$ cat src/rtl/sipo_rx.sv
// rtl/sipo_rx.sv - MSB-first serial-in parallel-out frame receiver
//
// Purpose:
//   Assembles WIDTH serial bits, qualified by sin_valid, into a parallel word.
//   A frame is opened by a frame_start pulse in IDLE. The first data bit lands
//   in pout[WIDTH-1]. pout_valid pulses for one cycle when a frame completes.
//   pout holds its value between frames.
//
// Optional feature:
//   SIPO_PARITY_EN - when defined, one even-parity bit follows the data bits.
//                    par_err reports (XOR of data bits) ^ parity bit.
//                    When not defined, par_err is tied to 0.
//
// Ports:
//   clk          in   sole clock, rising edge
//   clr          in   synchronous active-high reset
//   frame_start  in   opens a frame (honoured in IDLE only)
//   sin          in   serial data bit
//   sin_valid    in   qualifies sin
//   pout         out  [WIDTH-1:0] last completed word
//   pout_valid   out  one-cycle new-word strobe
//   busy         out  frame open (state not IDLE)
//   par_err      out  parity error, meaningful while pout_valid=1

module sipo_rx #(
    parameter int WIDTH = 8
) (
    input  logic             clk,
    input  logic             clr,
    input  logic             frame_start,
    input  logic             sin,
    input  logic             sin_valid,
    output logic [WIDTH-1:0] pout,
    output logic             pout_valid,
    output logic             busy,
    output logic             par_err
);

    localparam int CW = $clog2(WIDTH);
    localparam logic [CW-1:0] LAST_BIT = CW'(WIDTH - 1);

`ifdef SIPO_PARITY_EN
    typedef enum logic [1:0] {
        IDLE   = 2'd0,
        SHIFT  = 2'd1,
        PARITY = 2'd2
    } state_t;
`else
    typedef enum logic [0:0] {
        IDLE  = 1'b0,
        SHIFT = 1'b1
    } state_t;
`endif

    state_t           state_q, state_d;
    logic [CW-1:0]    cnt_q, cnt_d;
    logic [WIDTH-1:0] shreg_q, shreg_d;
    logic [WIDTH-1:0] pout_q, pout_d;
    logic             pout_valid_q, pout_valid_d;
    logic [WIDTH-1:0] shifted;

    // Word as it looks after shifting in the current sin bit.
    assign shifted = {shreg_q[WIDTH-2:0], sin};

`ifdef SIPO_PARITY_EN
    logic par_err_q, par_err_d;
`endif

    always_comb begin
        state_d      = state_q;
        cnt_d        = cnt_q;
        shreg_d      = shreg_q;
        pout_d       = pout_q;
        pout_valid_d = 1'b0;
`ifdef SIPO_PARITY_EN
        par_err_d    = par_err_q;
`endif
        unique case (state_q)
            IDLE: begin
                // A sin_valid in the same cycle as frame_start is not a data bit.
                if (frame_start) begin
                    state_d = SHIFT;
                    cnt_d   = '0;
                    shreg_d = '0;
                end
            end
            SHIFT: begin
                if (sin_valid) begin
                    shreg_d = shifted;
                    if (cnt_q == LAST_BIT) begin
`ifdef SIPO_PARITY_EN
                        state_d = PARITY;
`else
                        state_d      = IDLE;
                        pout_d       = shifted;
                        pout_valid_d = 1'b1;
`endif
                    end else begin
                        cnt_d = cnt_q + 1'b1;
                    end
                end
            end
`ifdef SIPO_PARITY_EN
            PARITY: begin
                if (sin_valid) begin
                    state_d      = IDLE;
                    pout_d       = shreg_q;
                    pout_valid_d = 1'b1;
                    // Even parity: data bits plus parity bit must XOR to 0.
                    par_err_d    = (^shreg_q) ^ sin;
                end
            end
`endif
            default: begin
                state_d = IDLE;
            end
        endcase
    end

    always_ff @(posedge clk) begin
        if (clr) begin
            state_q      <= IDLE;
            cnt_q        <= '0;
            shreg_q      <= '0;
            pout_q       <= '0;
            pout_valid_q <= 1'b0;
`ifdef SIPO_PARITY_EN
            par_err_q    <= 1'b0;
`endif
        end else begin
            state_q      <= state_d;
            cnt_q        <= cnt_d;
            shreg_q      <= shreg_d;
            pout_q       <= pout_d;
            pout_valid_q <= pout_valid_d;
`ifdef SIPO_PARITY_EN
            par_err_q    <= par_err_d;
`endif
        end
    end

    assign pout       = pout_q;
    assign pout_valid = pout_valid_q;
    assign busy       = (state_q != IDLE);
`ifdef SIPO_PARITY_EN
    assign par_err    = par_err_q;
`else
    assign par_err    = 1'b0;
`endif

endmodule

$ cat config.mk
export PLATFORM = asap7
export DESIGN_NAME = sipo_rx
export DESIGN_NICKNAME = d
export VERILOG_FILES = /design/src/rtl/sipo_rx.sv
export SDC_FILE = /design/constraint.sdc
export NUM_CORES = 1
export LEC_CHECK = 0
export BUFFER_PORTS_ARGS = -buffer_cell BUFx4_ASAP7_75t_R
export CAP_MARGIN = 20
export CORE_ASPECT_RATIO = 1.2
export CORE_UTILIZATION = 35
export CORNER = BC
export CTS_CLUSTER_DIAMETER = 20
export DETAILED_ROUTE_END_ITERATION = 16
export PLACE_DENSITY = 0.53
export SLEW_MARGIN = 20
export SYNTH_ARGS = -nofsm -noshare
export SYNTH_HDL_FRONTEND = slang
export SYNTH_SLANG_ARGS = --single-unit
$ cat constraint.sdc
# times in ps, capacitances in fF
create_clock -name clk -period 230 [get_ports clk]
set_clock_uncertainty 20 [all_clocks]
set_input_delay 34.5 -clock clk [delete_from_list [all_inputs] [get_ports clk]]
set_output_delay 34.5 -clock clk [all_outputs]
set_load 10 [all_outputs]
== Yosys cells after proc, flatten, opt, wreduce, memory -nomap -nowiden ==
Cells that the tools add are included.
W data, S select, Z words.

* Register bits: 20
* Logic and storage cells: 28
* Output and inout port bits: 11

* Bitwise logic cells: 2
* $add $sub $neg: 1
* Mux-type cells: 12
* Reduce and logical (&&, ||, !) cells: 4
* Eq/ne operators: 4

{| class="wikitable"
|+ Operators by type and width
! operator !! number
|-
| $mux W7 || 2
|-
| $pmux W7 S2 || 1
|-
| $mux W3 || 3
|-
| $ne A2 B2 Y1 const B || 3
|-
| $pmux W3 S2 || 1
|-
| $reduce_and A3 Y1 || 2
|-
| $mux W1 || 4
|-
| $add A3 B1 Y3 const B || 1
|-
| $eq A3 B3 Y1 const B || 1
|-
| $reduce_or A3 Y1 || 1
|-
| $not A1 Y1 || 2
|-
| $pmux W1 S2 || 1
|-
| $reduce_and A2 Y1 || 1
|}

== Depth between registers and ports, before layout ==
Gate-level depths: netlist of the first run.

* Depth after elaboration: 4
* Gate-level depth with buffers: 5

== Worst setup path before layout of the first run ==
No wires, ideal clock.

* Kind: register -> register
* Start: register state_q (netlist: busy)
* End: register cnt_q[0]
* Stages on the path, launching flop included: 5
* Data arrival time: 132.4 ps
* Path slack: 62.6 ps
* Buffers on the path: 1
* Library setup time: 15.0 ps
* Cells stage by stage: DFFHQNx1 -> INVx1 -> BUFx2 -> AND3x1 -> OA21x2

* Longest elaborated chain between the ends: 3
* Elaborated cells on any way between the ends: 6
* Those cells by class: eq/ne (3); mux (1); bitwise (1); reduce/logical (1)

{| class="wikitable"
|+ Ends and longest elaborated chain
! what !! line !! text
|-
| from (decl) || 55 || <nowiki>state_t state_q, state_d;</nowiki>
|-
| from (signal assigned) || 131 || <nowiki>state_q <= state_d;</nowiki>
|-
| $not A1 Y1 || n/a ||
|-
| $ne A2 B2 Y1 (no source line) || n/a ||
|-
| $reduce_and A3 Y1 (no source line) || n/a ||
|-
| to (signal assigned) || 132 || <nowiki>cnt_q <= cnt_d;</nowiki>
|-
| to (decl) || 56 || <nowiki>logic [CW-1:0] cnt_q, cnt_d;</nowiki>
|}

Several ways; a longest one is shown, not always the timed one.
A chain may end at the register's enable or synchronous reset.

== Final worst setup path of the first run ==
* Start: register state_q (netlist: busy)
* End: output port busy

{| class="wikitable"
|+ RTL lines
! what !! line !! text
|-
| to (decl) || 35 || <nowiki>output logic busy,</nowiki>
|}

No word-level cell between the ends.

==> flow_summary.html, run 1 <==
<table>
<tr><th>Metric</th><th>Value</th></tr>
<tr><th colspan="2">Status</th></tr>
<tr><td>Outcome</td><td>finished clean</td></tr>
<tr><th colspan="2">Route</th></tr>
<tr><td>Routed wire length</td><td>226 um</td></tr>
<tr><td>Drt pass-1 iters</td><td>2</td></tr>
<tr><td>Remaining antenna violation count</td><td>0</td></tr>
<tr><td>Via density per instance</td><td>5.46</td></tr>
<tr><td>DRC violations left</td><td>0</td></tr>
<tr><td>Initial DRC Count</td><td>19</td></tr>
<tr><td>Drt wl/cell</td><td>1.41 um</td></tr>
<tr><td>Routed vias</td><td>874</td></tr>
<tr><th colspan="2">Worst setup path</th></tr>
<tr><td>Setup Crit Path Kind</td><td>flop to output pin</td></tr>
<tr><td>Worst R2R End</td><td>pout[6]</td></tr>
<tr><td>Cell count of the worst reg-to-reg path</td><td>3</td></tr>
<tr><td>Startpoint type of the worst setup path</td><td>flop</td></tr>
<tr><td>Largest fanout on the critical path</td><td>11</td></tr>
<tr><td>Startpoint of the lowest-slack register-to-register path</td><td>cnt_q[2]</td></tr>
<tr><td>Critical path data required time</td><td>176 ps</td></tr>
<tr><td>Kind of end point of the critical path</td><td>output pin</td></tr>
<tr><td>Minimum setup slack among reg-to-reg paths</td><td>41 ps</td></tr>
<tr><td>Worst path arrival time</td><td>149 ps</td></tr>
<tr><th colspan="2">Clock tree</th></tr>
<tr><td>Max Root-Sink Buffers</td><td>2</td></tr>
<tr><td>H-tree depth</td><td>1</td></tr>
<tr><td>Clock transition at the registers of the reported paths</td><td>24 ps</td></tr>
<tr><td>Clock tree from TritonCTS</td><td>built</td></tr>
<tr><td>Cell at the root of the clock tree</td><td>BUFx2</td></tr>
<tr><td>Later-pin clock latency in the skew report</td><td>34 ps</td></tr>
<tr><td>Clock buffer count from CTS</td><td>3</td></tr>
<tr><td>Count of buffers added by post-CTS timing repair for setup</td><td>0</td></tr>
<tr><td>Sinks on the clock net</td><td>20</td></tr>
<tr><th colspan="2">Timing</th></tr>
<tr><td>Final max-slew violation count</td><td>0</td></tr>
<tr><td>Share of the clock period used by the worst path</td><td>88.5%</td></tr>
<tr><td>Worst-margin pin slew</td><td>83.5 ps</td></tr>
<tr><td>Final setup violation count</td><td>0</td></tr>
<tr><td>Final worst path period need</td><td>204 ps</td></tr>
<tr><td>RSZ-0062 raised after global routing</td><td>false</td></tr>
<tr><td>Final hold violation count</td><td>0</td></tr>
<tr><td>Maximum clock rate</td><td>4910 MHz</td></tr>
<tr><td>Post-Route Setup TNS</td><td>0 ps</td></tr>
<tr><td>Worst slew margin relative to its limit</td><td>73.9%</td></tr>
<tr><th colspan="2">Placed design</th></tr>
<tr><td>Routability-driven placement congestion ratio</td><td>0.481</td></tr>
<tr><td>Placed cell area</td><td>15.6 sq um</td></tr>
<tr><td>Count of buffers from port buffering</td><td>14</td></tr>
<tr><td>HPWL Detailed</td><td>157 um</td></tr>
<tr><th colspan="2">GRT</th></tr>
<tr><td>First-pass GRT wire length</td><td>379 um</td></tr>
<tr><td>Total GRT Usage</td><td>4.55%</td></tr>
<tr><td>Total overflow reported by the global router</td><td>0</td></tr>
<tr><td>Largest net degree at the start of global routing</td><td>22</td></tr>
<tr><td>Vias in the first global route</td><td>851</td></tr>
<tr><th colspan="2">Floorplanning</th></tr>
<tr><td>Starting density of the core</td><td>37.0%</td></tr>
<tr><td>Number of I/O pins</td><td>16</td></tr>
<tr><td>Vert. Die Dim</td><td>8.80 um</td></tr>
<tr><td>Area of the core</td><td>36.4 sq um</td></tr>
<tr><td>Die width</td><td>7.66 um</td></tr>
<tr><td>Row Count</td><td>24</td></tr>
<tr><td>Die Area</td><td>67.4 sq um</td></tr>
<tr><th colspan="2">Final layout</th></tr>
<tr><td>Most common library cell in the layout ignoring fill and taps</td><td>DFFHQNx1</td></tr>
<tr><td>Most frequent cells in the layout</td><td>DFFHQNx1 (20), AO21x1 (16), INVx1 (15), BUFx4 (14), AOI21x1 (10)</td></tr>
<tr><td>Share of post-route cells with drive strength above 1</td><td>22.3%</td></tr>
<tr><td>Final net count</td><td>119</td></tr>
<tr><td>Antenna cells</td><td>0</td></tr>
<tr><td>Area grow syn2layout</td><td>18.5%</td></tr>
<tr><td>Design area</td><td>16.0 sq um</td></tr>
<tr><td>Final design utilization</td><td>43.9%</td></tr>
<tr><th colspan="2">Min path</th></tr>
<tr><td>Hold EP</td><td>busy</td></tr>
<tr><td>Classification of the worst-slack hold path</td><td>primary input to flop</td></tr>
<tr><td>Worst Hold Launch</td><td>frame_start</td></tr>
<tr><td>Depth of the worst hold-timing path</td><td>3</td></tr>
<tr><th colspan="2">Logic synthesis</th></tr>
<tr><td>Portion of synthesized cell area occupied by the leading cell type</td><td>43.3%</td></tr>
<tr><td>Synth Net Count</td><td>106</td></tr>
<tr><td>Sequential-to-total area share from yosys stat</td><td>43.3%</td></tr>
<tr><td>Post-Synthesis Cell Area</td><td>13.5 sq um</td></tr>
<tr><td>Synth top area cells</td><td>DFFHQNx1 (43%), AO21x1 (10%), OAI22x1 (8.7%)</td></tr>
<tr><td>Total of warnings raised by yosys</td><td>1</td></tr>
<tr><td>Number of register bits inferred by synthesis</td><td>20</td></tr>
<tr><td>Count of cell types in the netlist</td><td>19</td></tr>
<tr><td>Synthesized instance count</td><td>101</td></tr>
<tr><td>Cell type with the highest aggregate area in the netlist</td><td>DFFHQNx1</td></tr>
<tr><td>Mapped Avg Cell Area</td><td>0.133 sq um</td></tr>
<tr><th colspan="2">Pwr</th></tr>
<tr><td>Power, Total</td><td>0.000214 W</td></tr>
<tr><td>Cell leakage power</td><td>8.37 nW</td></tr>
<tr><td>Peak supply drop</td><td>3.76 mV</td></tr>
<tr><td>Cell area power density</td><td>13400 nW/um^2</td></tr>
<tr><th colspan="2">Flow run</th></tr>
<tr><td>Number of violations of the max-capacitance limit</td><td>0</td></tr>
</table>
[worst max path at each step]
stage	slack [ps]	depth (start not counted)	endpoint	startpoint
after CTS	26	2	busy	busy
after global placement	37	4	pout[7]	clr
after detailed placement	36	4	pout[6]	clr
after global routing	21	2	busy	busy
final	26	2	busy	busy
after floorplan	63	4	cnt_q[0]	busy
[critical path, stage by stage, from the launching register on]
cell and delay [ps]:
DFFHQNx1 44, INVx1 33, BUFx4 37
[logic make-up (layout without fill, tap and decap cells)]
logic type,count (synthesis),after routing,synth area share [%]
buffers and inverters,26,37,12.0
AOI/OAI and AO/OA,38,38,33.1
DFF,20,20,43.3
other,1,1,0.325
and+or+nand+nor,16,16,11.3
[power breakdown]
group | internal, W | total, W | switching [W]
clock | 0.0000179 | 0.0000565 | 0.0000386
sequential | 0.000131 | 0.000133 | 0.00000170
combinational | 0.00000741 | 0.0000240 | 0.0000166
[what timing repair did]
item	4_1_cts	5_1_grt
setup endpoints to repair	0	0
hold endpoints to repair	9	0
hold buffers	2	0
resized for setup	0	0
[Yosys cell counts]
library cell  count
AOI211x1          1
OAI22x1           8
OR4x1             2
INVx1            15
NOR2x1            2
BUFx6f            2
AOI21x1          10
AO21x1           16
TIELOx1           1
BUFx3             1
DFFHQNx1         20
AND4x1            1
NOR3x1            1
OR3x1             9
AO31x2            1
AND3x1            1
OA31x2            1
BUFx2             8
OA21x2            1
[final cells by class]
cell class	count	area [sq um]
clock buffers	3	0.219
fillers	200	20.4
inverters	15	0.656
multi-input cells	54	5.98
flip-flops and latches	20	5.83
well taps	48	1.40
tie cells	1	0.0437
repair buffers	19	1.84
[flip-flops by register name, indices dropped and copies added, names as in the netlist]
register    cells
pout            8
shreg_q         7
cnt_q           3
busy            1
pout_valid      1
[stage by stage]
step	hold WS, ps	cells	worst slack (ps)
floorplan	14.3	101	62.6
global placement	15.6	155	36.7
detailed placement	15.4	155	36.0
CTS	3.66	160	25.9
global route	4.27	160	20.8
finish	4.59	160	26.4
[metal layers]
metal	up-vias	wire, um	GRT usage (%)	part of all wire [%]
M6	0	0	0	0
M7	-	0	0	0
M3	31	111	8.55	49
M5	0	11	2.72	4.9
M2	467	85	9.38	38
M4	13	17	1.67	7.5
M1	363	-	-	-
Power figures use the tool's default switching activity.
==> inputs of run 2 (changes only) <==
==> constraint.sdc (replaced) <==
# times in ps, capacitances in fF
create_clock -name clk -period 237 [get_ports clk]
set_clock_uncertainty 20 [all_clocks]
set_input_delay 35.55 -clock clk [delete_from_list [all_inputs] [get_ports clk]]
set_output_delay 35.55 -clock clk [all_outputs]
set_load 10 [all_outputs]
==> run 2 against run 1 <==
- critical path depth unchanged
- count of clock-buffer cells in the layout up 1
- non-clock buffer count down 1
- wire length down 5.3%
- critical path type unchanged
- sequential share of layout area down 0.067 points
- largest power group unchanged
- highest routed layer unchanged
==> flow_summary.html, run 2 (synthesis gave the netlist of run 1 again) <==
<table>
<tr><th>Metric</th><th>Value</th></tr>
<tr><th colspan="2">Worst setup path</th></tr>
<tr><td>Critical path buffers and inverters</td><td>2</td></tr>
<tr><td>Largest fanout on the critical path</td><td>11</td></tr>
<tr><td>Cell count along the critical path</td><td>2</td></tr>
<tr><td>Worst path arrival time</td><td>145 ps</td></tr>
<tr><td>Critical path data required time</td><td>181 ps</td></tr>
<tr><td>Cell count of the worst reg-to-reg path</td><td>3</td></tr>
<tr><td>Critical-path top delay cell</td><td>DFFHQNx1</td></tr>
<tr><td>Startpoint type of the worst setup path</td><td>flop</td></tr>
<tr><td>Kind of end point of the critical path</td><td>output pin</td></tr>
<tr><td>Family with the most delay on the worst path</td><td>buffers and inverters</td></tr>
<tr><td>Setup Crit Path Kind</td><td>flop to output pin</td></tr>
<tr><td>Highest cell delay on the worst timing path</td><td>41 ps</td></tr>
<tr><td>Chain of cells forming the critical path</td><td>INVx1, BUFx4</td></tr>
<tr><th colspan="2">Route</th></tr>
<tr><td>Via density per instance</td><td>5.46</td></tr>
<tr><td>Routed wire length</td><td>214 um</td></tr>
<tr><td>Remaining antenna violation count</td><td>0</td></tr>
<tr><td>DRC violations left</td><td>0</td></tr>
<tr><td>Routed vias</td><td>874</td></tr>
<tr><td>Drt wl/cell</td><td>1.34 um</td></tr>
<tr><td>Initial DRC Count</td><td>24</td></tr>
<tr><td>Drt pass-1 iters</td><td>2</td></tr>
<tr><th colspan="2">Timing</th></tr>
<tr><td>Share of the clock period used by the worst path</td><td>84.5%</td></tr>
<tr><td>Final setup violation count</td><td>0</td></tr>
<tr><td>Final hold violation count</td><td>0</td></tr>
<tr><td>Maximum clock rate</td><td>4990 MHz</td></tr>
<tr><td>Worst-margin pin slew</td><td>81.3 ps</td></tr>
<tr><td>Final max-slew violation count</td><td>0</td></tr>
<tr><td>RSZ-0062 raised after global routing</td><td>false</td></tr>
<tr><td>Post-Route Setup TNS</td><td>0 ps</td></tr>
<tr><td>Worst slew margin relative to its limit</td><td>74.6%</td></tr>
<tr><td>Worst path setup slack after routing</td><td>36.8 ps</td></tr>
<tr><td>Final worst path period need</td><td>200 ps</td></tr>
<tr><th colspan="2">Floorplanning</th></tr>
<tr><td>Die width</td><td>7.66 um</td></tr>
<tr><td>Starting density of the core</td><td>37.0%</td></tr>
<tr><td>Number of I/O pins</td><td>16</td></tr>
<tr><td>Die Area</td><td>67.4 sq um</td></tr>
<tr><td>Area of the core</td><td>36.4 sq um</td></tr>
<tr><td>Vert. Die Dim</td><td>8.80 um</td></tr>
<tr><td>Row Count</td><td>24</td></tr>
<tr><th colspan="2">Clock tree</th></tr>
<tr><td>Later-pin clock latency in the skew report</td><td>34 ps</td></tr>
<tr><td>Count of buffers added by post-CTS timing repair for setup</td><td>0</td></tr>
<tr><td>Sinks on the clock net</td><td>20</td></tr>
<tr><td>Clock tree from TritonCTS</td><td>built</td></tr>
<tr><td>Clock buffer count from CTS</td><td>3</td></tr>
<tr><td>Resized Gates After CTS</td><td>0</td></tr>
<tr><td>Clock transition at the registers of the reported paths</td><td>25 ps</td></tr>
<tr><td>Cell at the root of the clock tree</td><td>BUFx2</td></tr>
<tr><td>Max Root-Sink Buffers</td><td>2</td></tr>
<tr><td>H-tree depth</td><td>1</td></tr>
<tr><th colspan="2">Final layout</th></tr>
<tr><td>Most frequent cells in the layout</td><td>DFFHQNx1 (20), AO21x1 (16), INVx1 (15), BUFx4 (14), AOI21x1 (10)</td></tr>
<tr><td>Most common library cell in the layout ignoring fill and taps</td><td>DFFHQNx1</td></tr>
<tr><td>Number of flip-flops in the largest register</td><td>8</td></tr>
<tr><td>Final net count</td><td>118</td></tr>
<tr><td>Number of fillers in the final layout</td><td>199</td></tr>
<tr><td>Share of post-route cells with drive strength above 1</td><td>22.3%</td></tr>
<tr><td>Design area</td><td>16.0 sq um</td></tr>
<tr><td>Antenna cells</td><td>0</td></tr>
<tr><td>Area grow syn2layout</td><td>18.7%</td></tr>
<tr><th colspan="2">Placed design</th></tr>
<tr><td>Count of buffers from port buffering</td><td>14</td></tr>
<tr><td>HPWL Detailed</td><td>155 um</td></tr>
<tr><td>Worst slack at placement</td><td>42.3 ps</td></tr>
<tr><td>Routability-driven placement congestion ratio</td><td>0.480</td></tr>
<tr><td>Placed cell area</td><td>15.5 sq um</td></tr>
<tr><th colspan="2">Min path</th></tr>
<tr><td>Depth of the worst hold-timing path</td><td>3</td></tr>
<tr><td>Classification of the worst-slack hold path</td><td>primary input to flop</td></tr>
<tr><th colspan="2">GRT</th></tr>
<tr><td>Total GRT Usage</td><td>4.37%</td></tr>
<tr><td>Vias in the first global route</td><td>851</td></tr>
<tr><td>Total overflow reported by the global router</td><td>0</td></tr>
<tr><td>First-pass GRT wire length</td><td>372 um</td></tr>
<tr><td>Largest net degree at the start of global routing</td><td>23</td></tr>
<tr><th colspan="2">Flow run</th></tr>
<tr><td>Number of violations of the max-capacitance limit</td><td>0</td></tr>
<tr><th colspan="2">Status</th></tr>
<tr><td>Outcome</td><td>finished clean</td></tr>
<tr><th colspan="2">Pwr</th></tr>
<tr><td>Peak supply drop</td><td>4.66 mV</td></tr>
<tr><td>Cell leakage power</td><td>8.30 nW</td></tr>
<tr><td>Cell area power density</td><td>13700 nW/um^2</td></tr>
</table>
## run 2: changes by cell type in the layout (fill, tap and decap cells not counted)
cell / change
BUFx4f: +1
BUFx3: -1
## run 2: per-stage QoR
stage / total power (W) / util, % / instances / hold WS (ps)
after floorplan: 0.000154 / - / 101 / 14.3
after global placement: 0.000157 / 42.6 / 154 / 15.6
after detailed placement: 0.000157 / 42.6 / 154 / 15.5
after CTS: 0.000222 / 44.0 / 160 / 4.48
after global routing: 0.000226 / 44.0 / 160 / 4.24
final: 0.000219 / 44.0 / 160 / 5.96
## run 2: cell type report
cell class | count | area [sq um] | share of cell area (%)
inverter | 15 | 0.656 | 4.10
tie | 1 | 0.0437 | 0.273
clock buffer | 4 | 0.335 | 2.10
timing repair buffer | 18 | 1.75 | 10.9
multi-input combinational | 54 | 5.98 | 37.4
tap | 48 | 1.40 | 8.75
sequential | 20 | 5.83 | 36.5
## run 2: power by group
group | switching [W] | internal (W) | total [W]
sequential | 0.00000167 | 0.000128 | 0.000129
combinational | 0.0000160 | 0.00000712 | 0.0000231
clock | 0.0000396 | 0.0000274 | 0.0000670
## run 2: final timing paths
| check | slack (ps) | from | end |
|---|---|---|---|
| max | 37 | busy | busy |
| min | 6 | frame_start | busy |
| max reg2reg | 44 | cnt_q[1] | pout[4] |
| min reg2reg | 16 | pout[5] | pout[5] |
## run 2: what timing repair did
action | 4_1_cts | 5_1_grt
hold buffers | 2 | 0
hold endpoints to repair | 9 | 0
setup endpoints to repair | 0 | 0
## run 2: worst reg2reg max path, delay by kind of cell, from the launching register on
kind | cells | stage delay [ps]
flops | 1 | 57
simple gates | 2 | 85
compound gates | 1 | 20
## run 2: layer usage
layer | routed length, um | vias up | track usage, % | share of wire, %
M2 | 85 | 463 | 9.29 | 40
M3 | 101 | 37 | 8.04 | 47
M4 | 15 | 12 | 1.55 | 7.0
M5 | 12 | 0 | 2.54 | 5.6
M1 | - | 362 | - | -
M7 | 0 | - | 0 | 0
M6 | 0 | 0 | 0 | 0
==> inputs of run 3 (changes only) <==
==> constraint.sdc (replaced) <==
# times in ps, capacitances in fF
create_clock -name clk -period 200 [get_ports clk]
set_clock_uncertainty 20 [all_clocks]
set_input_delay 30 -clock clk [delete_from_list [all_inputs] [get_ports clk]]
set_output_delay 30 -clock clk [all_outputs]
set_load 10 [all_outputs]
==> run 3 against run 2 <==
- first-iteration DRC count shrank 4.2%
- flip-flop and latch count is the same
- setup slack lost 17 ps
- count of clock-buffer cells in the layout is the same
- wire length shrank 0.93%
- sequential share of layout area shrank 0.62 points
- largest cell class unchanged
==> flow_summary.html, run 3 (synthesis gave the netlist of run 1 again) <==
<table>
<tr><th>Metric</th><th>Value</th></tr>
<tr><th colspan="2">Status</th></tr>
<tr><td>Outcome</td><td>finished clean</td></tr>
<tr><th colspan="2">Min path</th></tr>
<tr><td>Classification of the worst-slack hold path</td><td>primary input to flop</td></tr>
<tr><th colspan="2">Final layout</th></tr>
<tr><td>Antenna cells</td><td>0</td></tr>
<tr><td>Number of flip-flops in the largest register</td><td>8</td></tr>
<tr><td>Most common library cell in the layout ignoring fill and taps</td><td>DFFHQNx1</td></tr>
<tr><td>Most frequent cells in the layout</td><td>DFFHQNx1 (20), AO21x1 (16), INVx1 (14), BUFx4 (14), AOI21x1 (10)</td></tr>
<tr><td>Area grow syn2layout</td><td>20.8%</td></tr>
<tr><td>Number of fillers in the final layout</td><td>202</td></tr>
<tr><td>Share of post-route cells with drive strength above 1</td><td>25.2%</td></tr>
<tr><td>Design area</td><td>16.3 sq um</td></tr>
<tr><td>Final net count</td><td>121</td></tr>
<tr><th colspan="2">Placed design</th></tr>
<tr><td>HPWL Detailed</td><td>152 um</td></tr>
<tr><td>Count of buffers from port buffering</td><td>14</td></tr>
<tr><td>Placed cell area</td><td>15.8 sq um</td></tr>
<tr><td>Routability-driven placement congestion ratio</td><td>0.482</td></tr>
<tr><th colspan="2">Timing</th></tr>
<tr><td>Post-Route Setup TNS</td><td>0 ps</td></tr>
<tr><td>Maximum clock rate</td><td>5540 MHz</td></tr>
<tr><td>RSZ-0062 raised after global routing</td><td>false</td></tr>
<tr><td>Share of the clock period used by the worst path</td><td>90.2%</td></tr>
<tr><td>Worst-margin pin slew</td><td>49.7 ps</td></tr>
<tr><td>Final hold violation count</td><td>0</td></tr>
<tr><td>Final setup violation count</td><td>0</td></tr>
<tr><td>Worst slew margin relative to its limit</td><td>84.5%</td></tr>
<tr><td>Final max-slew violation count</td><td>0</td></tr>
<tr><td>Final worst path period need</td><td>180 ps</td></tr>
<tr><th colspan="2">Clock tree</th></tr>
<tr><td>Cell at the root of the clock tree</td><td>BUFx2</td></tr>
<tr><td>Sinks on the clock net</td><td>20</td></tr>
<tr><td>Clock tree from TritonCTS</td><td>built</td></tr>
<tr><td>Count of buffers added by post-CTS timing repair for setup</td><td>0</td></tr>
<tr><td>Clock buffer count from CTS</td><td>3</td></tr>
<tr><td>Clock transition at the registers of the reported paths</td><td>26 ps</td></tr>
<tr><td>Max Root-Sink Buffers</td><td>2</td></tr>
<tr><td>Later-pin clock latency in the skew report</td><td>34 ps</td></tr>
<tr><td>H-tree depth</td><td>1</td></tr>
<tr><th colspan="2">Floorplanning</th></tr>
<tr><td>Area of the core</td><td>36.4 sq um</td></tr>
<tr><td>Row Count</td><td>24</td></tr>
<tr><td>Die width</td><td>7.66 um</td></tr>
<tr><td>Die Area</td><td>67.4 sq um</td></tr>
<tr><td>Vert. Die Dim</td><td>8.80 um</td></tr>
<tr><td>Starting density of the core</td><td>37.0%</td></tr>
<tr><td>Number of I/O pins</td><td>16</td></tr>
<tr><th colspan="2">Route</th></tr>
<tr><td>Via density per instance</td><td>5.41</td></tr>
<tr><td>Drt wl/cell</td><td>1.30 um</td></tr>
<tr><td>Routed wire length</td><td>212 um</td></tr>
<tr><td>Detailed-routed wire length on M3</td><td>101 um</td></tr>
<tr><td>DRC violations left</td><td>0</td></tr>
<tr><td>Drt pass-1 iters</td><td>2</td></tr>
<tr><td>Initial DRC Count</td><td>23</td></tr>
<tr><td>Remaining antenna violation count</td><td>0</td></tr>
<tr><td>Post-route M2 wirelength</td><td>84 um</td></tr>
<tr><td>Routed vias</td><td>882</td></tr>
<tr><td>Total length of routed M4 wires</td><td>18 um</td></tr>
<tr><th colspan="2">Worst setup path</th></tr>
<tr><td>Family with the most delay on the worst path</td><td>buffers and inverters</td></tr>
<tr><td>Chain of cells forming the critical path</td><td>INVx2, BUFx4</td></tr>
<tr><td>Largest fanout on the critical path</td><td>11</td></tr>
<tr><td>Highest cell delay on the worst timing path</td><td>44 ps</td></tr>
<tr><td>Setup Crit Path Kind</td><td>flop to output pin</td></tr>
<tr><td>Critical-path top delay cell</td><td>DFFHQNx1</td></tr>
<tr><td>Startpoint type of the worst setup path</td><td>flop</td></tr>
<tr><td>Worst path arrival time</td><td>130 ps</td></tr>
<tr><td>Critical path data required time</td><td>150 ps</td></tr>
<tr><td>Kind of end point of the critical path</td><td>output pin</td></tr>
<tr><td>Critical path buffers and inverters</td><td>2</td></tr>
<tr><th colspan="2">Pwr</th></tr>
<tr><td>Peak supply drop</td><td>6.36 mV</td></tr>
<tr><td>Cell leakage power</td><td>8.69 nW</td></tr>
<tr><td>Cell area power density</td><td>16000 nW/um^2</td></tr>
<tr><th colspan="2">GRT</th></tr>
<tr><td>Vias in the first global route</td><td>866</td></tr>
<tr><td>First-pass GRT wire length</td><td>370 um</td></tr>
<tr><td>Largest net degree at the start of global routing</td><td>23</td></tr>
<tr><td>Total overflow reported by the global router</td><td>0</td></tr>
<tr><td>Total GRT Usage</td><td>4.22%</td></tr>
<tr><th colspan="2">Flow run</th></tr>
<tr><td>Number of violations of the max-capacitance limit</td><td>0</td></tr>
</table>
## run 3: cell types whose count changed in the layout (fill, tap and decap cells not counted), sizes merged
cell	before	now
BUF	22	25
## run 3: stage by stage
step | cells | hold slack, ps | power, W | setup WS [ps] | utilization, %
after floorplan | 101 | 12.7 | 0.000182 | 32.6 | -
after global placement | 157 | 15.6 | 0.000187 | 33.8 | 43.3
after detailed placement | 157 | 15.4 | 0.000187 | 32.6 | 43.3
after CTS | 163 | 3.92 | 0.000262 | 5.28 | 44.7
after global routing | 163 | 3.88 | 0.000268 | 14.0 | 44.7
final | 163 | 4.45 | 0.000261 | 19.6 | 44.7
## run 3: area by class of cell
cell class	instances	area, sq um	area share, %
clock buffers	4	0.335	2.06
inverters	15	0.671	4.12
multi-input cells	54	5.98	36.7
flip-flops and latches	20	5.83	35.8
well taps	48	1.40	8.60
tie cells	1	0.0437	0.269
repair buffers	21	2.01	12.4
## run 3: path summary, 6_finish.rpt
| path | cells after the start | from | to | slack (ps) |
|---|---|---|---|---|
| min reg2reg | 1 | pout[5] | pout[5] | 16 |
| max reg2reg | 4 | busy | pout[5] | 22 |
| max | 2 | busy | busy | 20 |
| min | 3 | sin_valid | shreg_q[1] | 4 |
## run 3: worst register-to-register path: cells and delay by family (launching register included)
family	cells	stage delay, ps
AOI/OAI and AO/OA	1	15
buffers and inverters	2	52
DFF	1	44
and+or+nand+nor	1	35
## run 3: metal layers
| metal | up-vias | share of wire [%] | global-route usage, % |
|---|---|---|---|
| M1 | 368 | - | - |
| M2 | 460 | 40 | 9.20 |
| M3 | 42 | 48 | 7.95 |
| M4 | 12 | 8.5 | 1.61 |
| M5 | 0 | 3.8 | 1.86 |
| M6 | 0 | 0 | 0 |
| M7 | - | 0 | 0 |
## run 3: timing repair
| action | CTS | global route |
|---|---|---|
| endpoints found under the setup margin | 0 | 1 |
| endpoints found under the hold margin | 2 | 0 |
| resized for setup | 0 | 1 |
| hold buffers | 2 | 0 |
## run 3: where the power goes
part | switching (W) | total, W | internal [W]
combinational | 0.0000192 | 0.0000282 | 0.00000903
clock | 0.0000472 | 0.0000797 | 0.0000325
sequential | 0.00000189 | 0.000153 | 0.000151
